Note: the PDK is modified. The flow below ran on IHP SG13G2 with a modified .lib file, in which the cells' delays, pin capacitances and power were randomly rescaled. The results are therefore not those of the original IHP SG13G2. The other PDK files (.lef, .gds, wire RC) are unchanged.

**config.mk**
```make
export PLATFORM = ihp-sg13g2
export DESIGN_NAME = mips_instr_encoder
export DESIGN_NICKNAME = d
export VERILOG_FILES = /design/src/rtl/mips_instr_encoder_pkg.sv /design/src/rtl/mips_instr_encoder_pack.sv /design/src/rtl/mips_instr_encoder.sv
export SDC_FILE = /design/constraint.sdc
export NUM_CORES = 1
export LEC_CHECK = 0
export BUFFER_PORTS_ARGS = -buffer_cell sg13g2_buf_1
export CAP_MARGIN = 20
export CORE_MARGIN = 20
export CORE_UTILIZATION = 50
export DETAILED_ROUTE_END_ITERATION = 6
export LIB_FILES = /design/modified/sg13g2_stdcell_typ_1p20V_25C.lib
export PLACE_DENSITY_LB_ADDON = 0.05
export SKIP_CTS_REPAIR_TIMING = 1
export SLEW_MARGIN = 30
export SYNTH_ARGS = -nofsm -noshare
export SYNTH_HDL_FRONTEND = slang
export SYNTH_SLANG_ARGS = --single-unit
```
**constraint.sdc**
```tcl
create_clock -name clk -period 5.4 [get_ports clk]
set_clock_uncertainty 0.15 [all_clocks]
set_input_delay 0.54 -clock clk [delete_from_list [all_inputs] [get_ports clk]]
set_output_delay 0.54 -clock clk [all_outputs]
set_load 0.005 [all_outputs]
```
**src/rtl/mips_instr_encoder_pkg.sv**
```systemverilog
// Shared types and encoding constants for the MIPS instruction encoder.
// Opcode/funct values match the decoder's opcode_t so encode/decode round-trips.
package mips_instr_encoder_pkg;

    typedef enum logic [3:0] {
        MN_ADD  = 4'd0,
        MN_SUB  = 4'd1,
        MN_AND  = 4'd2,
        MN_OR   = 4'd3,
        MN_SLT  = 4'd4,
        MN_LW   = 4'd5,
        MN_SW   = 4'd6,
        MN_BEQ  = 4'd7,
        MN_ADDI = 4'd8,
        MN_J    = 4'd9
    } mnem_t;

    typedef enum logic [2:0] {
        ERR_NONE     = 3'd0,
        ERR_ALIGN    = 3'd1,
        ERR_BAD_OP   = 3'd2,
        ERR_BR_RANGE = 3'd3,
        ERR_J_REGION = 3'd4,
        ERR_MEM_OVF  = 3'd5
    } err_t;

    typedef enum logic [2:0] {
        ST_IDLE   = 3'd0,
        ST_ACCEPT = 3'd1,
        ST_WRITE  = 3'd2,
        ST_DONE   = 3'd3,
        ST_ERR    = 3'd4
    } encode_state_t;

    localparam logic [5:0] OP_RTYPE = 6'h00;
    localparam logic [5:0] OP_J     = 6'h02;
    localparam logic [5:0] OP_BEQ   = 6'h04;
    localparam logic [5:0] OP_ADDI  = 6'h08;
    localparam logic [5:0] OP_LW    = 6'h23;
    localparam logic [5:0] OP_SW    = 6'h2B;

    localparam logic [5:0] FN_ADD = 6'h20;
    localparam logic [5:0] FN_SUB = 6'h22;
    localparam logic [5:0] FN_AND = 6'h24;
    localparam logic [5:0] FN_OR  = 6'h25;
    localparam logic [5:0] FN_SLT = 6'h2A;

    function automatic logic [31:0] r_type(input logic [4:0] rs, input logic [4:0] rt,
                                           input logic [4:0] rd, input logic [5:0] funct);
        return {OP_RTYPE, rs, rt, rd, 5'd0, funct};
    endfunction

    function automatic logic [31:0] i_type(input logic [5:0] op, input logic [4:0] rs,
                                           input logic [4:0] rt, input logic [15:0] imm);
        return {op, rs, rt, imm};
    endfunction

endpackage

```
**src/rtl/mips_instr_encoder_pack.sv**
```systemverilog
// Combinational encoder: symbolic instruction + current pc -> 32-bit word,
// with fault detection for unencodable requests.
module mips_instr_pack
    import mips_instr_encoder_pkg::*;
(
    input  mnem_t       op,
    input  logic [4:0]  rs,
    input  logic [4:0]  rt,
    input  logic [4:0]  rd,
    input  logic [15:0] imm,
    input  logic [31:0] target,
    input  logic [31:0] pc,
    output logic [31:0] word,
    output logic        fault,
    output err_t        err_code
);

    logic [31:0] pc_next;
    logic [31:0] br_diff;
    logic [31:0] br_off;
    logic        br_in_range;

    assign pc_next     = pc + 32'd4;
    assign br_diff     = target - pc_next;
    assign br_off      = $signed(br_diff) >>> 2;
    // Offset fits in 16 bits signed when the upper 17 bits are a pure sign extension.
    assign br_in_range = (br_off[31:15] == '0) || (br_off[31:15] == '1);

    // Select the encoding for the mnemonic and flag anything that cannot be encoded.
    always_comb begin
        word     = '0;
        err_code = ERR_NONE;
        case (op)
            MN_ADD:  word = r_type(rs, rt, rd, FN_ADD);
            MN_SUB:  word = r_type(rs, rt, rd, FN_SUB);
            MN_AND:  word = r_type(rs, rt, rd, FN_AND);
            MN_OR:   word = r_type(rs, rt, rd, FN_OR);
            MN_SLT:  word = r_type(rs, rt, rd, FN_SLT);
            MN_LW:   word = i_type(OP_LW, rs, rt, imm);
            MN_SW:   word = i_type(OP_SW, rs, rt, imm);
            MN_ADDI: word = i_type(OP_ADDI, rs, rt, imm);
            MN_BEQ: begin
                if (target[1:0] != 2'b00 || !br_in_range) begin
                    err_code = ERR_BR_RANGE;
                end else begin
                    word = i_type(OP_BEQ, rs, rt, br_off[15:0]);
                end
            end
            MN_J: begin
                if (target[1:0] != 2'b00 || target[31:28] != pc_next[31:28]) begin
                    err_code = ERR_J_REGION;
                end else begin
                    word = {OP_J, target[27:2]};
                end
            end
            default: err_code = ERR_BAD_OP;
        endcase
    end

    assign fault = (err_code != ERR_NONE);

endmodule

```
**src/rtl/mips_instr_encoder.sv**
```systemverilog
// Streams symbolic MIPS instructions into IMEM: accepts one request at a time,
// encodes it at the current pc and writes it with a held write strobe.
module mips_instr_encoder
    import mips_instr_encoder_pkg::*;
#(
    parameter int unsigned MEM_DEPTH = 256,
    parameter int unsigned ADDR_W    = $clog2(MEM_DEPTH)
) (
    input  logic              clk,
    input  logic              rst_n,
    input  logic              start,
    input  logic [31:0]       base_addr,
    input  logic              in_valid,
    output logic              in_ready,
    input  mnem_t             in_op,
    input  logic [4:0]        in_rs,
    input  logic [4:0]        in_rt,
    input  logic [4:0]        in_rd,
    input  logic [15:0]       in_imm,
    input  logic [31:0]       in_target,
    input  logic              in_last,
    output logic              mem_we,
    output logic [ADDR_W-1:0] mem_addr,
    output logic [31:0]       mem_wdata,
    input  logic              mem_ready,
    output logic              busy,
    output logic              done,
    output logic              err,
    output err_t              err_code,
    output logic [ADDR_W:0]   instr_count
);

    encode_state_t state;
    logic [31:0]   pc;
    logic          last_q;
    logic [31:0]   enc_word;
    logic          enc_fault;
    err_t          enc_err;
    logic          pc_ovf;

    mips_instr_pack u_pack (
        .op       (in_op),
        .rs       (in_rs),
        .rt       (in_rt),
        .rd       (in_rd),
        .imm      (in_imm),
        .target   (in_target),
        .pc       (pc),
        .word     (enc_word),
        .fault    (enc_fault),
        .err_code (enc_err)
    );

    // No wrap-around: a word index past the end of IMEM is refused before writing.
    assign pc_ovf = ({2'b00, pc[31:2]} >= 32'(MEM_DEPTH));

    // Session FSM with registered handshake/status outputs.
    always_ff @(posedge clk or negedge rst_n) begin
        if (!rst_n) begin
            state       <= ST_IDLE;
            in_ready    <= 1'b0;
            mem_we      <= 1'b0;
            busy        <= 1'b0;
            done        <= 1'b0;
            err         <= 1'b0;
            err_code    <= ERR_NONE;
            mem_addr    <= '0;
            mem_wdata   <= '0;
            instr_count <= '0;
            pc          <= '0;
            last_q      <= 1'b0;
        end else begin
            done <= 1'b0;
            case (state)
                ST_IDLE, ST_DONE, ST_ERR: begin
                    if (state == ST_DONE) state <= ST_IDLE;
                    if (start) begin
                        if (base_addr[1:0] != 2'b00) begin
                            state    <= ST_ERR;
                            err      <= 1'b1;
                            err_code <= ERR_ALIGN;
                        end else begin
                            state       <= ST_ACCEPT;
                            pc          <= base_addr;
                            instr_count <= '0;
                            err         <= 1'b0;
                            err_code    <= ERR_NONE;
                            in_ready    <= 1'b1;
                            busy        <= 1'b1;
                        end
                    end
                end
                ST_ACCEPT: begin
                    if (in_valid) begin
                        in_ready <= 1'b0;
                        if (enc_fault || pc_ovf) begin
                            state    <= ST_ERR;
                            busy     <= 1'b0;
                            err      <= 1'b1;
                            err_code <= enc_fault ? enc_err : ERR_MEM_OVF;
                        end else begin
                            state     <= ST_WRITE;
                            mem_we    <= 1'b1;
                            mem_wdata <= enc_word;
                            mem_addr  <= pc[ADDR_W+1:2];
                            last_q    <= in_last;
                        end
                    end
                end
                ST_WRITE: begin
                    if (mem_ready) begin
                        mem_we      <= 1'b0;
                        pc          <= pc + 32'd4;
                        instr_count <= instr_count + (ADDR_W+1)'(1);
                        if (last_q) begin
                            state <= ST_DONE;
                            done  <= 1'b1;
                            busy  <= 1'b0;
                        end else begin
                            state    <= ST_ACCEPT;
                            in_ready <= 1'b1;
                        end
                    end
                end
                default: state <= ST_IDLE;
            endcase
        end
    end

endmodule

```
**ihp-sg13g2_excerpts/config.mk**
```make
# From ihp-sg13g2/config.mk (excerpt)
# The design's config.mk overrides what is set with ?=.
export DONT_USE_CELLS += \
sg13g2_lgcp_1 \
sg13g2_sighold \
sg13g2_slgcp_1 \
sg13g2_dfrbp_2
export MIN_ROUTING_LAYER    ?= Metal2
export MAX_ROUTING_LAYER    ?= Metal5
```
**ihp-sg13g2_excerpts/tech.lef**
```lef
# From ihp-sg13g2/lef/sg13g2_tech.lef (excerpt)
LAYER Metal1
  TYPE ROUTING ;
  DIRECTION HORIZONTAL ;
  PITCH 0.42 ;
  WIDTH 0.16 ;
END Metal1
LAYER Metal2
  TYPE ROUTING ;
  DIRECTION VERTICAL ;
  PITCH 0.48 ;
  WIDTH 0.20 ;
END Metal2
LAYER Metal3
  TYPE ROUTING ;
  DIRECTION HORIZONTAL ;
  PITCH 0.42 ;
  WIDTH 0.20 ;
END Metal3
LAYER Metal4
  TYPE ROUTING ;
  DIRECTION VERTICAL ;
  PITCH 0.48 ;
  WIDTH 0.20 ;
END Metal4
LAYER Metal5
  TYPE ROUTING ;
  DIRECTION HORIZONTAL ;
  PITCH 0.42 ;
  WIDTH 0.20 ;
END Metal5
# From ihp-sg13g2/lef/sg13g2_stdcell.lef (excerpt)
SITE CoreSite
  CLASS CORE ;
  SIZE 0.48 BY 3.78 ;
END CoreSite
```
**ihp-sg13g2_excerpts/setRC.tcl**
```tcl
# From ihp-sg13g2/setRC.tcl (excerpt)
# Resistance in kohm and capacitance in pF, per um of wire. Final timing uses extracted values instead.
set_layer_rc -layer Metal2 -resistance 2.53519E-03 -capacitance 1.69121E-04
set_layer_rc -layer Metal3 -resistance 1.54329E-03 -capacitance 1.82832E-04
set_layer_rc -layer Metal4 -resistance 6.31424E-04 -capacitance 1.66454E-04
set_layer_rc -layer Metal5 -resistance 6.84051E-04 -capacitance 8.57431E-05
set_wire_rc -signal -resistance 2.07259E-03 -capacitance 1.73072E-04
set_wire_rc -clock -resistance 2.48603E-03 -capacitance 1.44812E-04
```
**ihp-sg13g2_excerpts/modified/cells.lib**
```liberty
/* modified .lib (not the original values) */
/* An excerpt, not the whole library; the values are the modified ones that the flow read. It holds,
   for a selection of cell families, the type with the most total area after synthesis of the first
   run. Some cells of the worst setup path after layout of the first run are included. Delay tables
   are given for some arcs of that path, cut to the rows and columns near its slews and loads. Of an
   arc's conditions, only those that set its delay on the path are kept. Further tables are
   examples, with their first few index points only. Other cells, attributes and tables are omitted.
   */
/* /design/modified/sg13g2_stdcell_typ_1p20V_25C.lib (modified) */
library (sg13g2_stdcell_typ_1p20V_25C) {
  delay_model : table_lookup;
  capacitive_load_unit (1,pf);
  leakage_power_unit : "1pW";
  time_unit : "1ns";
  voltage_unit : "1V";
  nom_voltage : 1.2;
  power_lut_template (POWER_7x7ds1) {
    variable_1 : input_transition_time;
    variable_2 : total_output_net_capacitance;
  }
  lu_table_template (TIMING_DELAY_7x7ds1) {
    variable_1 : input_net_transition;
    variable_2 : total_output_net_capacitance;
  }
  power_lut_template (passive_POWER_7x1ds1) {
    variable_1 : input_transition_time;
  }
  cell (sg13g2_a221oi_1) {
    area : 14.5152;
    cell_leakage_power : 75.7709;
    pin (Y) {
      direction : "output";
      function : "!((A1*A2)+(B1*B2)+C1)";
      timing () {
        related_pin : "A2";
        timing_sense : negative_unate;
        timing_type : combinational;
        when : "(A1 * B1 * !B2 * !C1)";
        cell_rise (TIMING_DELAY_7x7ds1) {
          index_1 ("0.0186, 0.0966");
          index_2 ("0.001, 0.0234, 0.039");
          values ( \
            "0.123366, 0.33101, 0.473729", \
            "0.154844, 0.363795, 0.50673" \
          );
        }
      }
    }
    pin (A1) {
      direction : "input";
      capacitance : 0.00326321;
      rise_capacitance : 0.00323537;
      fall_capacitance : 0.00329104;
    }
    pin (A2) {
      direction : "input";
      capacitance : 0.00330272;
      rise_capacitance : 0.00335584;
      fall_capacitance : 0.00324961;
    }
    pin (B1) {
      direction : "input";
      capacitance : 0.00321698;
      rise_capacitance : 0.00320783;
      fall_capacitance : 0.00322614;
    }
    pin (B2) {
      direction : "input";
      capacitance : 0.00332265;
      rise_capacitance : 0.00339378;
      fall_capacitance : 0.00325153;
    }
    pin (C1) {
      direction : "input";
      capacitance : 0.00314149;
      rise_capacitance : 0.00322671;
      fall_capacitance : 0.00305627;
    }
  }
  cell (sg13g2_and2_1) {
    area : 9.072;
    cell_leakage_power : 75.6855;
    pin (X) {
      direction : "output";
      function : "(A*B)";
    }
    pin (A) {
      direction : "input";
      capacitance : 0.00195777;
      rise_capacitance : 0.00195916;
      fall_capacitance : 0.00195637;
    }
    pin (B) {
      direction : "input";
      capacitance : 0.00195281;
      rise_capacitance : 0.00199391;
      fall_capacitance : 0.00191171;
    }
  }
  cell (sg13g2_and4_1) {
    area : 14.5152;
    pin (X) {
      direction : "output";
      function : "(A*B*C*D)";
      timing () {
        related_pin : "C";
        timing_sense : positive_unate;
        timing_type : combinational;
        cell_rise (TIMING_DELAY_7x7ds1) {
          index_1 ("0.0966, 0.174");
          index_2 ("0.001, 0.0234");
          values ( \
            "0.32961, 0.497453", \
            "0.372978, 0.543128" \
          );
        }
      }
    }
    pin (A) {
      direction : "input";
      capacitance : 0.00182472;
      rise_capacitance : 0.00181443;
      fall_capacitance : 0.00183502;
    }
    pin (B) {
      direction : "input";
      capacitance : 0.00192176;
      rise_capacitance : 0.0019483;
      fall_capacitance : 0.00189521;
    }
    pin (C) {
      direction : "input";
      capacitance : 0.00191822;
      rise_capacitance : 0.00195193;
      fall_capacitance : 0.00188451;
    }
    pin (D) {
      direction : "input";
      capacitance : 0.00192435;
      rise_capacitance : 0.00196532;
      fall_capacitance : 0.00188336;
    }
  }
  cell (sg13g2_buf_1) {
    area : 7.2576;
    cell_leakage_power : 82.7377;
    pin (X) {
      direction : "output";
      function : "A";
      internal_power () {
        related_pin : "A";
        rise_power (POWER_7x7ds1) {
          index_1 ("0.0186, 0.0966, 0.174");
          index_2 ("0.001, 0.0234, 0.039");
          values ( \
            "0.00462868, 0.00496078, 0.00495225", \
            "0.00440887, 0.00468108, 0.00474329", \
            "0.00443964, 0.00463933, 0.00464631" \
          );
        }
      }
    }
    pin (A) {
      direction : "input";
      capacitance : 0.00172018;
      rise_capacitance : 0.00174247;
      fall_capacitance : 0.00169788;
    }
  }
  cell (sg13g2_buf_8) {
    area : 23.5872;
    pin (X) {
      direction : "output";
      function : "A";
      timing () {
        related_pin : "A";
        timing_sense : positive_unate;
        timing_type : combinational;
        cell_rise (TIMING_DELAY_7x7ds1) {
          index_1 ("0.0966, 0.174, 0.3294");
          index_2 ("0.001, 0.1872");
          values ( \
            "0.129276, 0.231419", \
            "0.163221, 0.268073", \
            "0.212305, 0.323316" \
          );
        }
      }
    }
    pin (A) {
      direction : "input";
      capacitance : 0.00650999;
      rise_capacitance : 0.00661873;
      fall_capacitance : 0.00640127;
    }
  }
  cell (sg13g2_dfrbpq_1) {
    area : 48.9888;
    cell_leakage_power : 336.941;
    pin (Q) {
      direction : "output";
      function : "IQ";
      timing () {
        related_pin : "CLK";
        timing_sense : non_unate;
        timing_type : rising_edge;
        cell_rise (TIMING_DELAY_7x7ds1) {
          index_1 ("0.0186, 0.0966");
          index_2 ("0.001, 0.0234");
          values ( \
            "0.167254, 0.237065", \
            "0.207455, 0.277881" \
          );
        }
      }
    }
    pin (CLK) {
      direction : "input";
      capacitance : 0.00246502;
      rise_capacitance : 0.00264272;
      fall_capacitance : 0.00225769;
      internal_power () {
        rise_power (passive_POWER_7x1ds1) {
          index_1 ("0.0186, 0.0966, 0.174");
          values ( \
            "0.0086165, 0.00831519, 0.00833578" \
          );
        }
      }
    }
    pin (D) {
      direction : "input";
      capacitance : 0.00126346;
      rise_capacitance : 0.00125448;
      fall_capacitance : 0.00127245;
    }
    pin (RESET_B) {
      direction : "input";
      capacitance : 0.00452713;
      rise_capacitance : 0.00453597;
      fall_capacitance : 0.00451976;
    }
    ff (IQ,IQN) {
      clear : "RESET_B'";
      clocked_on : "CLK";
      next_state : "D";
    }
  }
  cell (sg13g2_inv_1) {
    area : 5.4432;
    cell_leakage_power : 39.692;
    pin (Y) {
      direction : "output";
      function : "!(A)";
      timing () {
        related_pin : "A";
        timing_sense : negative_unate;
        timing_type : combinational;
        cell_rise (TIMING_DELAY_7x7ds1) {
          index_1 ("0.0186, 0.0966");
          index_2 ("0.001, 0.0234, 0.039");
          values ( \
            "0.031464, 0.129892, 0.19605", \
            "0.0609451, 0.19489, 0.263683" \
          );
        }
      }
    }
    pin (A) {
      direction : "input";
      capacitance : 0.00249468;
      rise_capacitance : 0.0025397;
      fall_capacitance : 0.00244967;
    }
  }
  cell (sg13g2_mux2_1) {
    area : 18.144;
    cell_leakage_power : 174.901;
    pin (X) {
      direction : "output";
      function : "(!S*A0)+(S*A1)";
      timing () {
        related_pin : "S";
        timing_sense : negative_unate;
        timing_type : combinational;
        when : "(A0 * !A1)";
        cell_fall (TIMING_DELAY_7x7ds1) {
          index_1 ("0.0186, 0.0966, 0.174");
          index_2 ("0.001, 0.0234");
          values ( \
            "0.235632, 0.347963", \
            "0.292386, 0.404595", \
            "0.328552, 0.44056" \
          );
        }
      }
    }
    pin (A0) {
      direction : "input";
      capacitance : 0.00280836;
      rise_capacitance : 0.00285124;
      fall_capacitance : 0.00276546;
    }
    pin (A1) {
      direction : "input";
      capacitance : 0.00291346;
      rise_capacitance : 0.00295617;
      fall_capacitance : 0.00287074;
    }
    pin (S) {
      direction : "input";
      capacitance : 0.00510081;
      rise_capacitance : 0.00514756;
      fall_capacitance : 0.00505407;
    }
  }
  cell (sg13g2_nand2_1) {
    area : 7.2576;
    cell_leakage_power : 31.6858;
    pin (Y) {
      direction : "output";
      function : "!(A*B)";
    }
    pin (A) {
      direction : "input";
      capacitance : 0.00305909;
      rise_capacitance : 0.0031033;
      fall_capacitance : 0.00301487;
    }
    pin (B) {
      direction : "input";
      capacitance : 0.00315681;
      rise_capacitance : 0.00328179;
      fall_capacitance : 0.00303181;
    }
  }
  cell (sg13g2_nand2b_1) {
    area : 9.072;
    pin (Y) {
      direction : "output";
      function : "!(!A_N*B)";
      timing () {
        related_pin : "A_N";
        timing_sense : positive_unate;
        timing_type : combinational;
        cell_fall (TIMING_DELAY_7x7ds1) {
          index_1 ("0.174, 0.3294, 0.6408");
          index_2 ("0.001, 0.0234");
          values ( \
            "0.180299, 0.332473", \
            "0.223962, 0.377853", \
            "0.281807, 0.440509" \
          );
        }
      }
    }
    pin (A_N) {
      direction : "input";
      capacitance : 0.00237671;
      rise_capacitance : 0.00240843;
      fall_capacitance : 0.002345;
    }
    pin (B) {
      direction : "input";
      capacitance : 0.00320689;
      rise_capacitance : 0.00333233;
      fall_capacitance : 0.00308146;
    }
  }
  cell (sg13g2_nor2_1) {
    area : 7.2576;
    cell_leakage_power : 31.5109;
    pin (Y) {
      direction : "output";
      function : "!(A+B)";
    }
    pin (A) {
      direction : "input";
      capacitance : 0.00234132;
      rise_capacitance : 0.00231938;
      fall_capacitance : 0.00236327;
    }
    pin (B) {
      direction : "input";
      capacitance : 0.00224768;
      rise_capacitance : 0.00230443;
      fall_capacitance : 0.00219091;
    }
  }
  cell (sg13g2_nor3_2) {
    area : 16.3296;
    pin (Y) {
      direction : "output";
      function : "!(A+B+C)";
      timing () {
        related_pin : "A";
        timing_sense : negative_unate;
        timing_type : combinational;
        cell_rise (TIMING_DELAY_7x7ds1) {
          index_1 ("0.0186, 0.0966, 0.174");
          index_2 ("0.001, 0.0468, 0.078");
          values ( \
            "0.115902, 0.455692, 0.683636", \
            "0.157518, 0.501106, 0.729875", \
            "0.182226, 0.537189, 0.766025" \
          );
        }
      }
    }
    pin (A) {
      direction : "input";
      capacitance : 0.00443496;
      rise_capacitance : 0.00438431;
      fall_capacitance : 0.00448561;
    }
    pin (B) {
      direction : "input";
      capacitance : 0.00442889;
      rise_capacitance : 0.00442762;
      fall_capacitance : 0.00443015;
    }
    pin (C) {
      direction : "input";
      capacitance : 0.00429032;
      rise_capacitance : 0.00442223;
      fall_capacitance : 0.00415842;
    }
  }
  cell (sg13g2_o21ai_1) {
    area : 9.072;
    cell_leakage_power : 70.9184;
    pin (Y) {
      direction : "output";
      function : "!((A1+A2)*B1)";
      timing () {
        related_pin : "A1";
        timing_sense : negative_unate;
        timing_type : combinational;
        cell_rise (TIMING_DELAY_7x7ds1) {
          index_1 ("0.0186, 0.0966");
          index_2 ("0.001, 0.0234");
          values ( \
            "0.129673, 0.433836", \
            "0.184976, 0.496702" \
          );
        }
      }
      internal_power () {
        related_pin : "B1";
        rise_power (POWER_7x7ds1) {
          index_1 ("0.0186, 0.0966");
          index_2 ("0.001, 0.0234, 0.039");
          values ( \
            "0.00157079, 0.00204713, 0.00204006", \
            "0.00142854, 0.00182821, 0.00186435" \
          );
        }
      }
    }
    pin (A1) {
      direction : "input";
      capacitance : 0.00360756;
      rise_capacitance : 0.00370667;
      fall_capacitance : 0.00350844;
    }
    pin (A2) {
      direction : "input";
      capacitance : 0.00357444;
      rise_capacitance : 0.00377447;
      fall_capacitance : 0.00337442;
    }
    pin (B1) {
      direction : "input";
      capacitance : 0.0034343;
      rise_capacitance : 0.00353059;
      fall_capacitance : 0.00333801;
    }
  }
  cell (sg13g2_or2_1) {
    area : 9.072;
    cell_leakage_power : 63.1923;
    pin (X) {
      direction : "output";
      function : "(A+B)";
      timing () {
        related_pin : "A";
        timing_sense : positive_unate;
        timing_type : combinational;
        cell_rise (TIMING_DELAY_7x7ds1) {
          index_1 ("0.0186, 0.0966, 0.174");
          index_2 ("0.001, 0.0234");
          values ( \
            "0.0721494, 0.156596", \
            "0.119719, 0.204836", \
            "0.150396, 0.236626" \
          );
        }
      }
    }
    pin (A) {
      direction : "input";
      capacitance : 0.00175281;
      rise_capacitance : 0.0017461;
      fall_capacitance : 0.00175951;
    }
    pin (B) {
      direction : "input";
      capacitance : 0.00163096;
      rise_capacitance : 0.00166776;
      fall_capacitance : 0.00159414;
    }
  }
  cell (sg13g2_tielo) {
    area : 7.2576;
    cell_leakage_power : 42.8075;
    pin (L_LO) {
      direction : "output";
      function : "0";
    }
  }
  cell (sg13g2_xnor2_1) {
    area : 14.5152;
    cell_leakage_power : 149.971;
    pin (Y) {
      direction : "output";
      function : "!(A^B)";
      timing () {
        related_pin : "A";
        timing_sense : non_unate;
        timing_type : combinational;
        cell_rise (TIMING_DELAY_7x7ds1) {
          index_1 ("0.0186, 0.0966, 0.174");
          index_2 ("0.001, 0.0234");
          values ( \
            "0.0919294, 0.315041", \
            "0.138475, 0.369405", \
            "0.16739, 0.41636" \
          );
        }
      }
    }
    pin (A) {
      direction : "input";
      capacitance : 0.00584666;
      rise_capacitance : 0.00588118;
      fall_capacitance : 0.00581214;
    }
    pin (B) {
      direction : "input";
      capacitance : 0.00529184;
      rise_capacitance : 0.00531399;
      fall_capacitance : 0.00526969;
    }
  }
}
```
The following results are with the modified .lib, not the original.
=== Cells and area after synthesis of the first run, for the excerpt's cell types ===
{| class="wikitable"
|+ Instances and area
! cell !! number !! total area (um^2)
|-
| dfrbpq_1 || 91 || 4458.0
|-
| o21ai_1 || 146 || 1324.5
|-
| buf_1 || 144 || 1045.1
|-
| a221oi_1 || 71 || 1030.6
|-
| mux2_1 || 55 || 997.9
|-
| nand2_1 || 126 || 914.5
|-
| nor2_1 || 115 || 834.6
|-
| xnor2_1 || 54 || 783.8
|-
| inv_1 || 100 || 544.3
|-
| buf_8 || 21 || 495.3
|-
| and2_1 || 39 || 353.8
|-
| nand2b_1 || 39 || 353.8
|-
| or2_1 || 30 || 272.2
|-
| and4_1 || 13 || 188.7
|-
| nor3_2 || 10 || 163.3
|-
| tielo || 1 || 7.3
|-
| types not in the excerpt (20) || 561 || 6267.2
|-
| all cells || 1616 || 20034.9
|}

=== Slew, load and delay along the final worst setup path of the first run ===
Extracted parasitics: loads include the wires, and delays are computed at the effective capacitance, not at the whole load.

* Path type: register to register
* Clock arrival at the launching flip-flop: 0.3883 ns

{| class="wikitable"
|+ Arcs
! cell !! pins !! edges !! input wire delay (ns) !! slew at the input (ns) !! output load (pF) !! cell delay (ns)
|-
| dfrbpq_1 || CLK->Q || rise->rise || 0.0000 || 0.0405 || 0.0082 || 0.2011
|-
| and4_2 || C->X || rise->rise || 0.0001 || 0.0464 || 0.0239 || 0.4499
|-
| buf_8 || A->X || rise->rise || 0.0008 || 0.1634 || 0.0230 || 0.1709
|-
| nand4_1 || B->Y || rise->fall || 0.0003 || 0.0433 || 0.0070 || 0.2005
|-
| buf_4 || A->X || fall->fall || 0.0001 || 0.2052 || 0.0362 || 0.2166
|-
| buf_1 || A->X || fall->fall || 0.0015 || 0.0650 || 0.0122 || 0.1380
|-
| buf_2 || A->X || fall->fall || 0.0002 || 0.0648 || 0.0314 || 0.1705
|-
| o21ai_1 || A1->Y || fall->rise || 0.0005 || 0.0836 || 0.0080 || 0.2722
|-
| a21oi_1 || A1->Y || rise->fall || 0.0000 || 0.2689 || 0.0042 || 0.1280
|-
| a221oi_1 || A2->Y || fall->rise || 0.0000 || 0.0903 || 0.0056 || 0.1948
|-
| buf_2 || A->X || rise->rise || 0.0001 || 0.1418 || 0.0303 || 0.2115
|-
| o21ai_1 || B1->Y || rise->fall || 0.0012 || 0.1014 || 0.0094 || 0.1840
|-
| a21o_1 || B1->X || fall->fall || 0.0002 || 0.1777 || 0.0203 || 0.2123
|-
| buf_1 || A->X || fall->fall || 0.0001 || 0.0842 || 0.0051 || 0.1251
|-
| nand3_1 || A->Y || fall->rise || 0.0001 || 0.0378 || 0.0029 || 0.0583
|-
| and4_1 || C->X || rise->rise || 0.0000 || 0.1030 || 0.0112 || 0.4098
|-
| nand4_1 || A->Y || rise->fall || 0.0002 || 0.1403 || 0.0060 || 0.2155
|-
| nand2b_1 || A_N->Y || fall->fall || 0.0001 || 0.1815 || 0.0068 || 0.2219
|-
| o21ai_1 || A2->Y || fall->rise || 0.0001 || 0.0922 || 0.0037 || 0.2057
|-
| buf_2 || A->X || rise->rise || 0.0000 || 0.1587 || 0.0157 || 0.1877
|-
| a21oi_2 || A2->Y || rise->fall || 0.0003 || 0.0646 || 0.0079 || 0.0756
|-
| nor3_2 || A->Y || fall->rise || 0.0001 || 0.0705 || 0.0179 || 0.2700
|-
| buf_8 || A->X || rise->rise || 0.0002 || 0.2784 || 0.0391 || 0.2181
|-
| buf_1 || A->X || rise->rise || 0.0014 || 0.0593 || 0.0137 || 0.1442
|-
| mux2_1 || S->X || rise->fall || 0.0001 || 0.0891 || 0.0034 || 0.2989
|}

* Arrival: 5.5771 ns
* Required time: 5.5113 ns
* Slack: -0.0658 ns

The following results are with the modified .lib, not the original.
==> impl_metrics.yaml, run 1 <==
sta:
  setup_viol: 37
  rsz0062_at_grt: "true"
  timing.slew.headroom_pct: 54.3
  max_freq_mhz: 183
  drv_fanout: 1
  tns_ps: -1070
  period_needed_ps: 5470
  layout_setup_ws_ps: -65.8
  tightest_slew_ps: 1150
  whs_ps: 163
  drv_slew: 0
  period_share_pct: 101
  hold_viol: 0
worst_hold_path:
  hold_path_class: "reg2reg"
layout:
  final_cell_area_mm2: 0.0227
  n_antenna_cell: 0
  fillers: 2398
  drive_gt1_share_pct: 6.05
  final_nets: 2053
  syn2layout_area_growth_pct: 13.4
global_routing:
  grt_max_degree: 17
  grt_pass1_wl_mm: 83.0
  grt_pass1_vias: 12395
  grt-ovfl-total: 0
  antenna_found_initial: 0
  groute.usage.overall_pct: 12.1
pwr:
  p_int_uw: 1610
  finalPower_uw: 2570
  swShare_pct: 37.3
  p_leak_uw: 0.782
  power_density_mw_per_mm2: 113
  power_frac_seq_pct: 31.0
  switching_power_uw: 960
  p_comb_share_pct: 46.5
  p_clk_share_pct: 22.5
  ir_drop_mv: 2.29
placed_design:
  dpl-instance-area_mm2: 0.0212
  gp_congestion: 0.535
  dp_hpwl_mm: 45.0
  io_buffers: 160
die:
  taps: 0
  die_x_um: 240
  core_area_mm2: 0.0392
  fp.dieH_um: 240
  die_area_mm2: 0.0577
  ioPinCount: 162
  initial_core_util_pct: 51.0
  num_rows: 52
drt:
  route.detailed.drc: 0
  viasPerCell: 6.45
  vias: 12584
  wl_per_cell_um: 28.1
  postRouteAntennaNets: 0
  drt_first_pass_iters: 5
  drt-initial-drc-count: 811
  routed_wl_mm: 54.8
status:
  outcome: "complete, but fails checks"
  violations: "fanout limit, setup timing"
clock_network:
  cts_buffers: 17
  cts.sinks: 91
  clkTransAtPathRegs_ps: 40
  cts-root-buf: "buf_8"
  clk_path_buf_depth: 2
  clk_latency_ps: 390
  htreeDepth: 4
  cts_tree: "built"
synth:
  synth.distinct_cells: 36
  yosysTopAreaCell: "dfrbpq_1"
  synth-seq-cells: 91
  ys_warn_count: 1
  synth-main-ff-cell: "dfrbpq_1"
  avgSynthCellArea_um2: 12.4
  synthTopCellsByArea: "dfrbpq_1 22%, o21ai_1 6.6%, buf_1 5.2%, a221oi_1 5.1%, mux2_1 5.0%"
  yosysTopAreaCellShare_pct: 22.3
  ys_seq_area_share_pct: 22.3
  syn_nets: 1721
  syn_inst: 1616
  syn_area_mm2: 0.0200
setup_path:
  worstSetupPathType: "reg2reg"
  path_max_fanout: 7
  cp_data_required_time_ps: 5510
  cp-start-kind: "flip-flop"
  end_kind: "flip-flop"
  crit_arrival_ps: 5580
run:
  cap_violations: 0
per-stage QoR:
stage	instances	util [%]	worst slack, ps
floorplan	1616	-	522
global placement	1879	54.0	-115
detailed placement	1879	54.0	-205
CTS	1901	56.0	-234
global route	1951	57.9	-403
finish	1951	57.9	-65.8
critical path, cell delays in order (launching register included):
cell and delay, ps:
dfrbpq_1 200, and4_2 450, buf_8 170, nand4_1 200
buf_4 220, buf_1 140, buf_2 170, o21ai_1 270
a21oi_1 130, a221oi_1 190, buf_2 210, o21ai_1 180
a21o_1 210, buf_1 130, nand3_1 60, and4_1 410
nand4_1 220, nand2b_1 220, o21ai_1 210, buf_2 190
a21oi_2 80, nor3_2 270, buf_8 220, buf_1 140
mux2_1 300
kinds of logic after synthesis:
| family | synth area share [%] |
|---|---|
| buffers and inverters | 15.2 |
| XOR/XNOR | 5.22 |
| flip-flops | 22.3 |
| multiplexers | 4.98 |
| AO/OA/AOI/OAI | 21.3 |
| AND/OR/NAND/NOR | 31.0 |
| other | 0.0362 |
cells in the mapped netlist (41+ instances only):
library cell and instances:
o21ai_1 146, buf_1 144, nand2_1 126, nor2_1 115, inv_1 100, a21oi_1 92
dfrbpq_1 91, a221oi_1 71, mux2_1 55, nand3_1 54, xnor2_1 54, nand4_1 49
a21o_1 47, nor3_1 47, buf_2 46, a22oi_1 41
layout by cell type (no fill, tap or decap), types with 49 or more instances in the layout:
master | Yosys | layout
nor2_1 | 115 | 114
o21ai_1 | 146 | 146
nand3_1 | 54 | 54
a21oi_1 | 92 | 92
xnor2_1 | 54 | 54
dfrbpq_1 | 91 | 91
inv_1 | 100 | 105
buf_1 | 144 | 490
a221oi_1 | 71 | 71
nand2_1 | 126 | 125
nand4_1 | 49 | 49
mux2_1 | 55 | 55
state kept, by name (all words and copies together), names as in the netlist:
name	cells
err	1
in_ready	1
mem_wdata	30
done	1
busy	1
mem_we	1
err_code	3
mem_addr	8
state	3
pc	32
last_q	1
instr_count	9
routing by layer:
metal | wire [um] | vias to the layer above | part of all wire, % | GRT usage, %
Metal4 | 2370 | 6 | 4.3 | 0.0677
Metal3 | 24800 | 372 | 45 | 19.8
Metal2 | 27600 | 5856 | 50 | 29.8
Metal1 | - | 6350 | - | -
Metal5 | 48 | - | 0.088 | 0
power by group through the flow:
stage	combinational [uW]	clock (uW)	sequential, uW
final	1200	578	797
after global routing	1320	618	803
after CTS	1150	590	797
after detailed placement	1140	0	806
after global placement	1140	0	805
after floorplan	897	0	786
path summary, 6_finish.rpt:
path	endpoint	startpoint	depth (start not counted)	slack, ps
worst max-delay path	mem_wdata[16]	pc[8]	24	-70
worst min-delay path	in_ready	in_ready	2	160
min in group asynchronous	instr_count[8]	rst_n	1	410
worst min register to register	in_ready	in_ready	2	160
max in group asynchronous	pc[5]	rst_n	4	3580
worst max register to register	mem_wdata[16]	pc[8]	24	-70
final cells by class:
type	instances	area (um^2)	share of cell area, %
Timing Repair Buffer	549	4340	19.1
Tie cell	1	7.26	0.0319
Clock inverter	5	27.2	0.120
Sequential cell	91	4460	19.6
Clock buffer	17	749	3.30
Multi-Input combinational cell	1188	12600	55.4
Inverter	100	544	2.40
Note: power is estimated with default switching activity, not from simulation.
==> inputs of run 2 (changes only) <==
==> constraint.sdc (replaced) <==
create_clock -name clk -period 5.4 [get_ports clk]
set_clock_uncertainty 0.15 [all_clocks]
set_input_delay 1.35 -clock clk [delete_from_list [all_inputs] [get_ports clk]]
set_output_delay 1.35 -clock clk [all_outputs]
set_load 0.005 [all_outputs]
The following results are with the modified .lib, not the original.
==> run 2 against run 1 <==
Against the previous run: the run still ends with fanout limit, setup timing unresolved; cell count rose by 7.8%; critical path depth rose by 2; non-clock buffer count rose by 152; first-iteration DRC count fell by 10%; die area did not move; via count rose by 4.3%; fmax fell by 1.7%; sequential power rose by 2%.
==> impl_metrics.yaml, run 2 (synthesized netlist as in run 1, its figures left out) <==
die:
  num_rows: 52
  fp.dieH_um: 240
  initial_core_util_pct: 51.0
  ioPinCount: 162
  taps: 0
  die_x_um: 240
  die_area_mm2: 0.0577
  core_area_mm2: 0.0392
pwr:
  power_density_mw_per_mm2: 110
  ir_drop_mv: 2.28
  p_comb_share_pct: 47.6
  p_leak_uw: 0.733
  finalPower_uw: 2650
  swShare_pct: 37.1
  p_clk_share_pct: 21.9
  switching_power_uw: 984
  p_int_uw: 1670
  power_frac_seq_pct: 30.5
global_routing:
  grt_max_degree: 17
  antenna_found_initial: 0
  grt_pass1_vias: 12577
  grt_pass1_wl_mm: 83.2
  grt-ovfl-total: 0
  groute.usage.overall_pct: 12.2
sta:
  layout_setup_ws_ps: -162
  drv_fanout: 1
  hold_viol: 0
  max_freq_mhz: 180
  setup_viol: 37
  period_share_pct: 103
  timing.slew.headroom_pct: 74.2
  drv_slew: 0
  period_needed_ps: 5560
  whs_ps: 165
  tightest_slew_ps: 647
  rsz0062_at_grt: "true"
setup_path:
  r2r_cells: 24
  cp_data_required_time_ps: 5500
  worstSetupPathType: "in2reg"
  rr_endpoint: "mem_wdata[7]"
  end_kind: "flip-flop"
  r2r_setup_slack_ps: -40
  startpoint: "in_target[4]"
  r2r-start: "pc[3]"
  crit_arrival_ps: 5660
  cp-start-kind: "input pin"
  path_max_fanout: 4
status:
  outcome: "complete, but fails checks"
  violations: "fanout limit, setup timing"
layout:
  final_nets: 2205
  fin_util_pct: 61.3
  n_antenna_cell: 0
  layout_common_cells: "611 x buf_1, 146 x o21ai_1, 125 x nand2_1, 110 x nor2_1, 104 x inv_1"
  drive_gt1_share_pct: 7.80
  fillers: 2328
  regMostFlops: "pc"
  largest_register_ffs: 32
  syn2layout_area_growth_pct: 20.0
  final_common_cell: "buf_1"
  reg_top3: "pc x32, mem_wdata x30, instr_count x9"
clock_network:
  clk_latency_ps: 380
  cts-root-buf: "buf_8"
  clkTransAtPathRegs_ps: 40
  cts.sinks: 91
  htreeDepth: 4
  clk_path_buf_depth: 2
  cts_tree: "built"
  cts_buffers: 17
drt:
  wirelength_metal2_mm: 27.5
  vias: 13125
  route.detailed.drc: 0
  postRouteAntennaNets: 0
  drt-initial-drc-count: 727
  routed_wl_mm: 55.3
  drt_first_pass_iters: 5
  wl_metal3_mm: 24.7
  metal4_length_mm: 3.07
  wl_per_cell_um: 26.3
  viasPerCell: 6.24
placed_design:
  dp_hpwl_mm: 45.6
  io_buffers: 160
  gp_congestion: 0.533
worst_hold_path:
  min_to: "in_ready"
  worstHoldPathCells: 2
  hold_path_class: "reg2reg"
  min-delay-start: "in_ready"
run:
  cap_violations: 0
==> run 2: changes by cell type in the layout (fill, tap and decap cells not counted), moves of 3 or more <==
cell / before / now
buf_1: 490 / 611
buf_16: 19 / 22
buf_2: 44 / 72
nor2_1: 114 / 110
nor2_2: 6 / 10
nor2b_1: 33 / 27
nor2b_2: 0 / 6
==> run 2: power by group through the flow <==
stage / Clock [uW] / Sequential [uW] / Combinational [uW]
2_1_floorplan: 0 / 786 / 899
3_3_place_gp: 0 / 817 / 1160
3_5_place_dp: 0 / 817 / 1180
4_1_cts: 589 / 808 / 1180
5_1_grt: 619 / 815 / 1390
6_report: 581 / 809 / 1260
==> run 2: worst max path at each step <==
stage / depth (start not counted) / slack, ps / end
floorplan: 21 / -0.1 / mem_addr[7]
global placement: 21 / -710 / mem_wdata[24]
detailed placement: 21 / -800 / mem_wdata[22]
CTS: 21 / -410 / mem_wdata[22]
global route: 26 / -420 / mem_wdata[9]
finish: 26 / -160 / mem_wdata[9]
==> run 2: layer usage <==
metal / part of all wire (%) / track usage [%]
Metal2: 50 / 29.7
Metal3: 45 / 19.6
Metal4: 5.5 / 0.512
Metal5: 0.072 / 0
==> run 2: area by class of cell <==
type,count,area [um^2],area share [%]
Clock buffer,17,749,3.12
Clock inverter,5,27.2,0.113
Inverter,100,546,2.27
Multi-Input combinational cell,1188,12600,52.6
Sequential cell,91,4460,18.5
Tie cell,1,7.26,0.0302
Timing Repair Buffer,701,5620,23.3
==> run 2: worst max-delay path, cell delays in order <==
cell and delay, ps:
buf_1 110, buf_1 140, o21ai_1 260, a221oi_1 190, or2_1 200, o21ai_1 270, buf_2 210, buf_1 110
buf_1 110, buf_1 100, buf_1 90, buf_1 90, buf_1 100, buf_1 100, buf_1 100, buf_1 110
buf_1 110, buf_1 100, buf_1 110, nand3_1 350, mux2_1 360, o21ai_1 120, xnor2_1 260, or3_1 160
nand4_1 190, mux2_1 270
==> run 2: per-stage QoR <==
step	cell area, um^2	setup WS (ps)	TNS, ps	instances
after detailed placement	22300	-805	-28260	2027
after global placement	22300	-714	-25920	2027
after floorplan	20100	-0.113	-0.113	1616
after CTS	23100	-405	-10390	2049
final	24100	-162	-2010	2103
after global routing	24100	-419	-12800	2103
==> inputs of run 3 (changes only) <==
Settings changed: CAP_MARGIN 20 to unset, PLACE_DENSITY set to 0.82, PLACE_DENSITY_LB_ADDON 0.05 to unset.
The following results are with the modified .lib, not the original.
==> run 3 against run 2 <==
Against the previous run: the run still ends with fanout limit, setup timing unresolved; hold slack about the same; sequential cell count unchanged; critical path depth down 6; sequential share of layout area up 0.47 points; global-route usage down 0.11 points; via count up 3.9%; combinational power about the same; power down 1.2%; sequential power about the same; critical path type unchanged; critical endpoint is now mem_addr[6]; largest cell class unchanged; largest power group unchanged.
==> impl_metrics.yaml, run 3 (synthesized netlist as in run 1, its figures left out) <==
setup_path:
  cp-start-kind: "input pin"
  end_kind: "flip-flop"
  r2r-start: "pc[3]"
  endpoint: "mem_addr[6]"
  crit_chain: "buf_1, o21ai_1, nand3_1, buf_2, nor4_2, or4_1, buf_1, nand4_1, buf_2, a221oi_1, xnor2_1, or4_1, nor4_2, nand4_1, o21ai_1, a21oi_2, nor3_2, buf_8, buf_16, mux2_1"
  r2r_setup_slack_ps: -130
  cp_data_required_time_ps: 5500
  worstSetupPathType: "in2reg"
  path_max_fanout: 7
  slowest_delay_ps: 310
  crit_arrival_ps: 5770
  critPathSlowestCell: "nand4_1"
  r2r_cells: 20
  startpoint: "in_target[6]"
  rr_endpoint: "mem_addr[6]"
pwr:
  swShare_pct: 37.2
  power_density_mw_per_mm2: 112
  ir_drop_mv: 3.97
  switching_power_uw: 975
  p_int_uw: 1640
  p_comb_share_pct: 47.6
  p_clk_share_pct: 21.6
  p_leak_uw: 0.784
  power_frac_seq_pct: 30.8
placed_design:
  dp_hpwl_mm: 44.6
  post-place-ws_ps: -640
  io_buffers: 160
  dpl-instance-area_mm2: 0.0218
  gp_congestion: 0.576
layout:
  final_cell_area_mm2: 0.0235
  syn2layout_area_growth_pct: 17.1
  reg_top3: "pc x32, mem_wdata x30, instr_count x9"
  final_nets: 2139
  n_antenna_cell: 0
  fillers: 2167
  largest_register_ffs: 32
  regMostFlops: "pc"
  drive_gt1_share_pct: 6.87
  final_common_cell: "buf_1"
  layout_common_cells: "572 x buf_1, 146 x o21ai_1, 123 x nand2_1, 111 x nor2_1, 105 x inv_1"
  fin_util_pct: 59.8
clock_network:
  clkTransAtPathRegs_ps: 40
  clk_path_buf_depth: 2
  clk_latency_ps: 390
  htreeDepth: 4
  cts_tree: "built"
  cts-root-buf: "buf_8"
  cts_buffers: 17
  cts.sinks: 91
die:
  ioPinCount: 162
  core_area_mm2: 0.0392
  taps: 0
  fp.dieH_um: 240
  initial_core_util_pct: 51.0
  die_x_um: 240
  num_rows: 52
  die_area_mm2: 0.0577
drt:
  postRouteAntennaNets: 0
  drt_first_pass_iters: 5
  routed_wl_mm: 55.6
  wl_per_cell_um: 27.3
  route.detailed.drc: 0
  viasPerCell: 6.69
  drt-initial-drc-count: 1162
  vias: 13633
global_routing:
  grt_max_degree: 17
  antenna_found_initial: 0
  grt_pass1_wl_mm: 82.5
  groute.usage.overall_pct: 12.1
  grt-ovfl-total: 0
  grt_pass1_vias: 12386
sta:
  whs_ps: 164
  timing.slew.headroom_pct: 71.4
  period_needed_ps: 5670
  period_share_pct: 105
  drv_slew: 0
  max_freq_mhz: 176
  layout_setup_ws_ps: -270
  rsz0062_at_grt: "true"
  hold_viol: 0
  drv_fanout: 1
  tightest_slew_ps: 716
  setup_viol: 41
status:
  violations: "fanout limit, setup timing"
  outcome: "complete, but fails checks"
worst_hold_path:
  hold_path_class: "reg2reg"
run:
  cap_violations: 0
run 3: cell type report:
class                           count  area, um^2  share of cell area (%)
Multi-Input combinational cell   1188       12700                    54.1
Timing Repair Buffer              635        4990                    21.3
Sequential cell                    91        4460                    19.0
Clock buffer                       17         749                    3.19
Inverter                          100         544                    2.32
Clock inverter                      5        27.2                   0.116
Tie cell                            1        7.26                  0.0309
run 3: power by group through the flow:
stage | clock, uW | sequential, uW | combinational [uW]
after floorplan | 0 | 786 | 899
after global placement | 0 | 809 | 1110
after detailed placement | 0 | 812 | 1150
after CTS | 575 | 803 | 1160
after global routing | 602 | 810 | 1360
final | 567 | 806 | 1250
run 3: worst min-delay path by stage:
stage	cells after the start	end	slack (ps)	start
5_1_grt	2	err_code[2]	180	err_code[2]
2_1_floorplan	2	err_code[2]	140	err_code[2]
3_5_place_dp	2	err_code[2]	150	err_code[2]
4_1_cts	2	err_code[2]	170	err_code[2]
3_3_place_gp	2	err_code[2]	140	err_code[2]
6_report	2	in_ready	160	in_ready
run 3: through the flow:
step / cells / setup TNS (ps) / power [uW]
floorplan: 1616 / -0.113 / 1690
global placement: 1959 / -13720 / 1920
detailed placement: 1959 / -24490 / 1960
CTS: 1981 / -14360 / 2540
global route: 2037 / -18930 / 2770
finish: 2037 / -9090 / 2620
run 3: per-layer routing:
metal   global-route usage [%]  up-vias  routed length, um  share of wire [%]
Metal1                       -     6542                  -                  -
Metal2                    30.0     6184              25800                 46
Metal3                    18.4      903              23500                 42
Metal4                    1.23        4               6240                 11
Metal5                       0        -                 15              0.027
run 3: worst max-delay path, delay by kind of cell:
family | cells | cell delay [ps]
simple gates | 8 | 2050
mux | 1 | 270
compound gates | 4 | 900
buf+inv | 6 | 1020
xor+xnor | 1 | 180
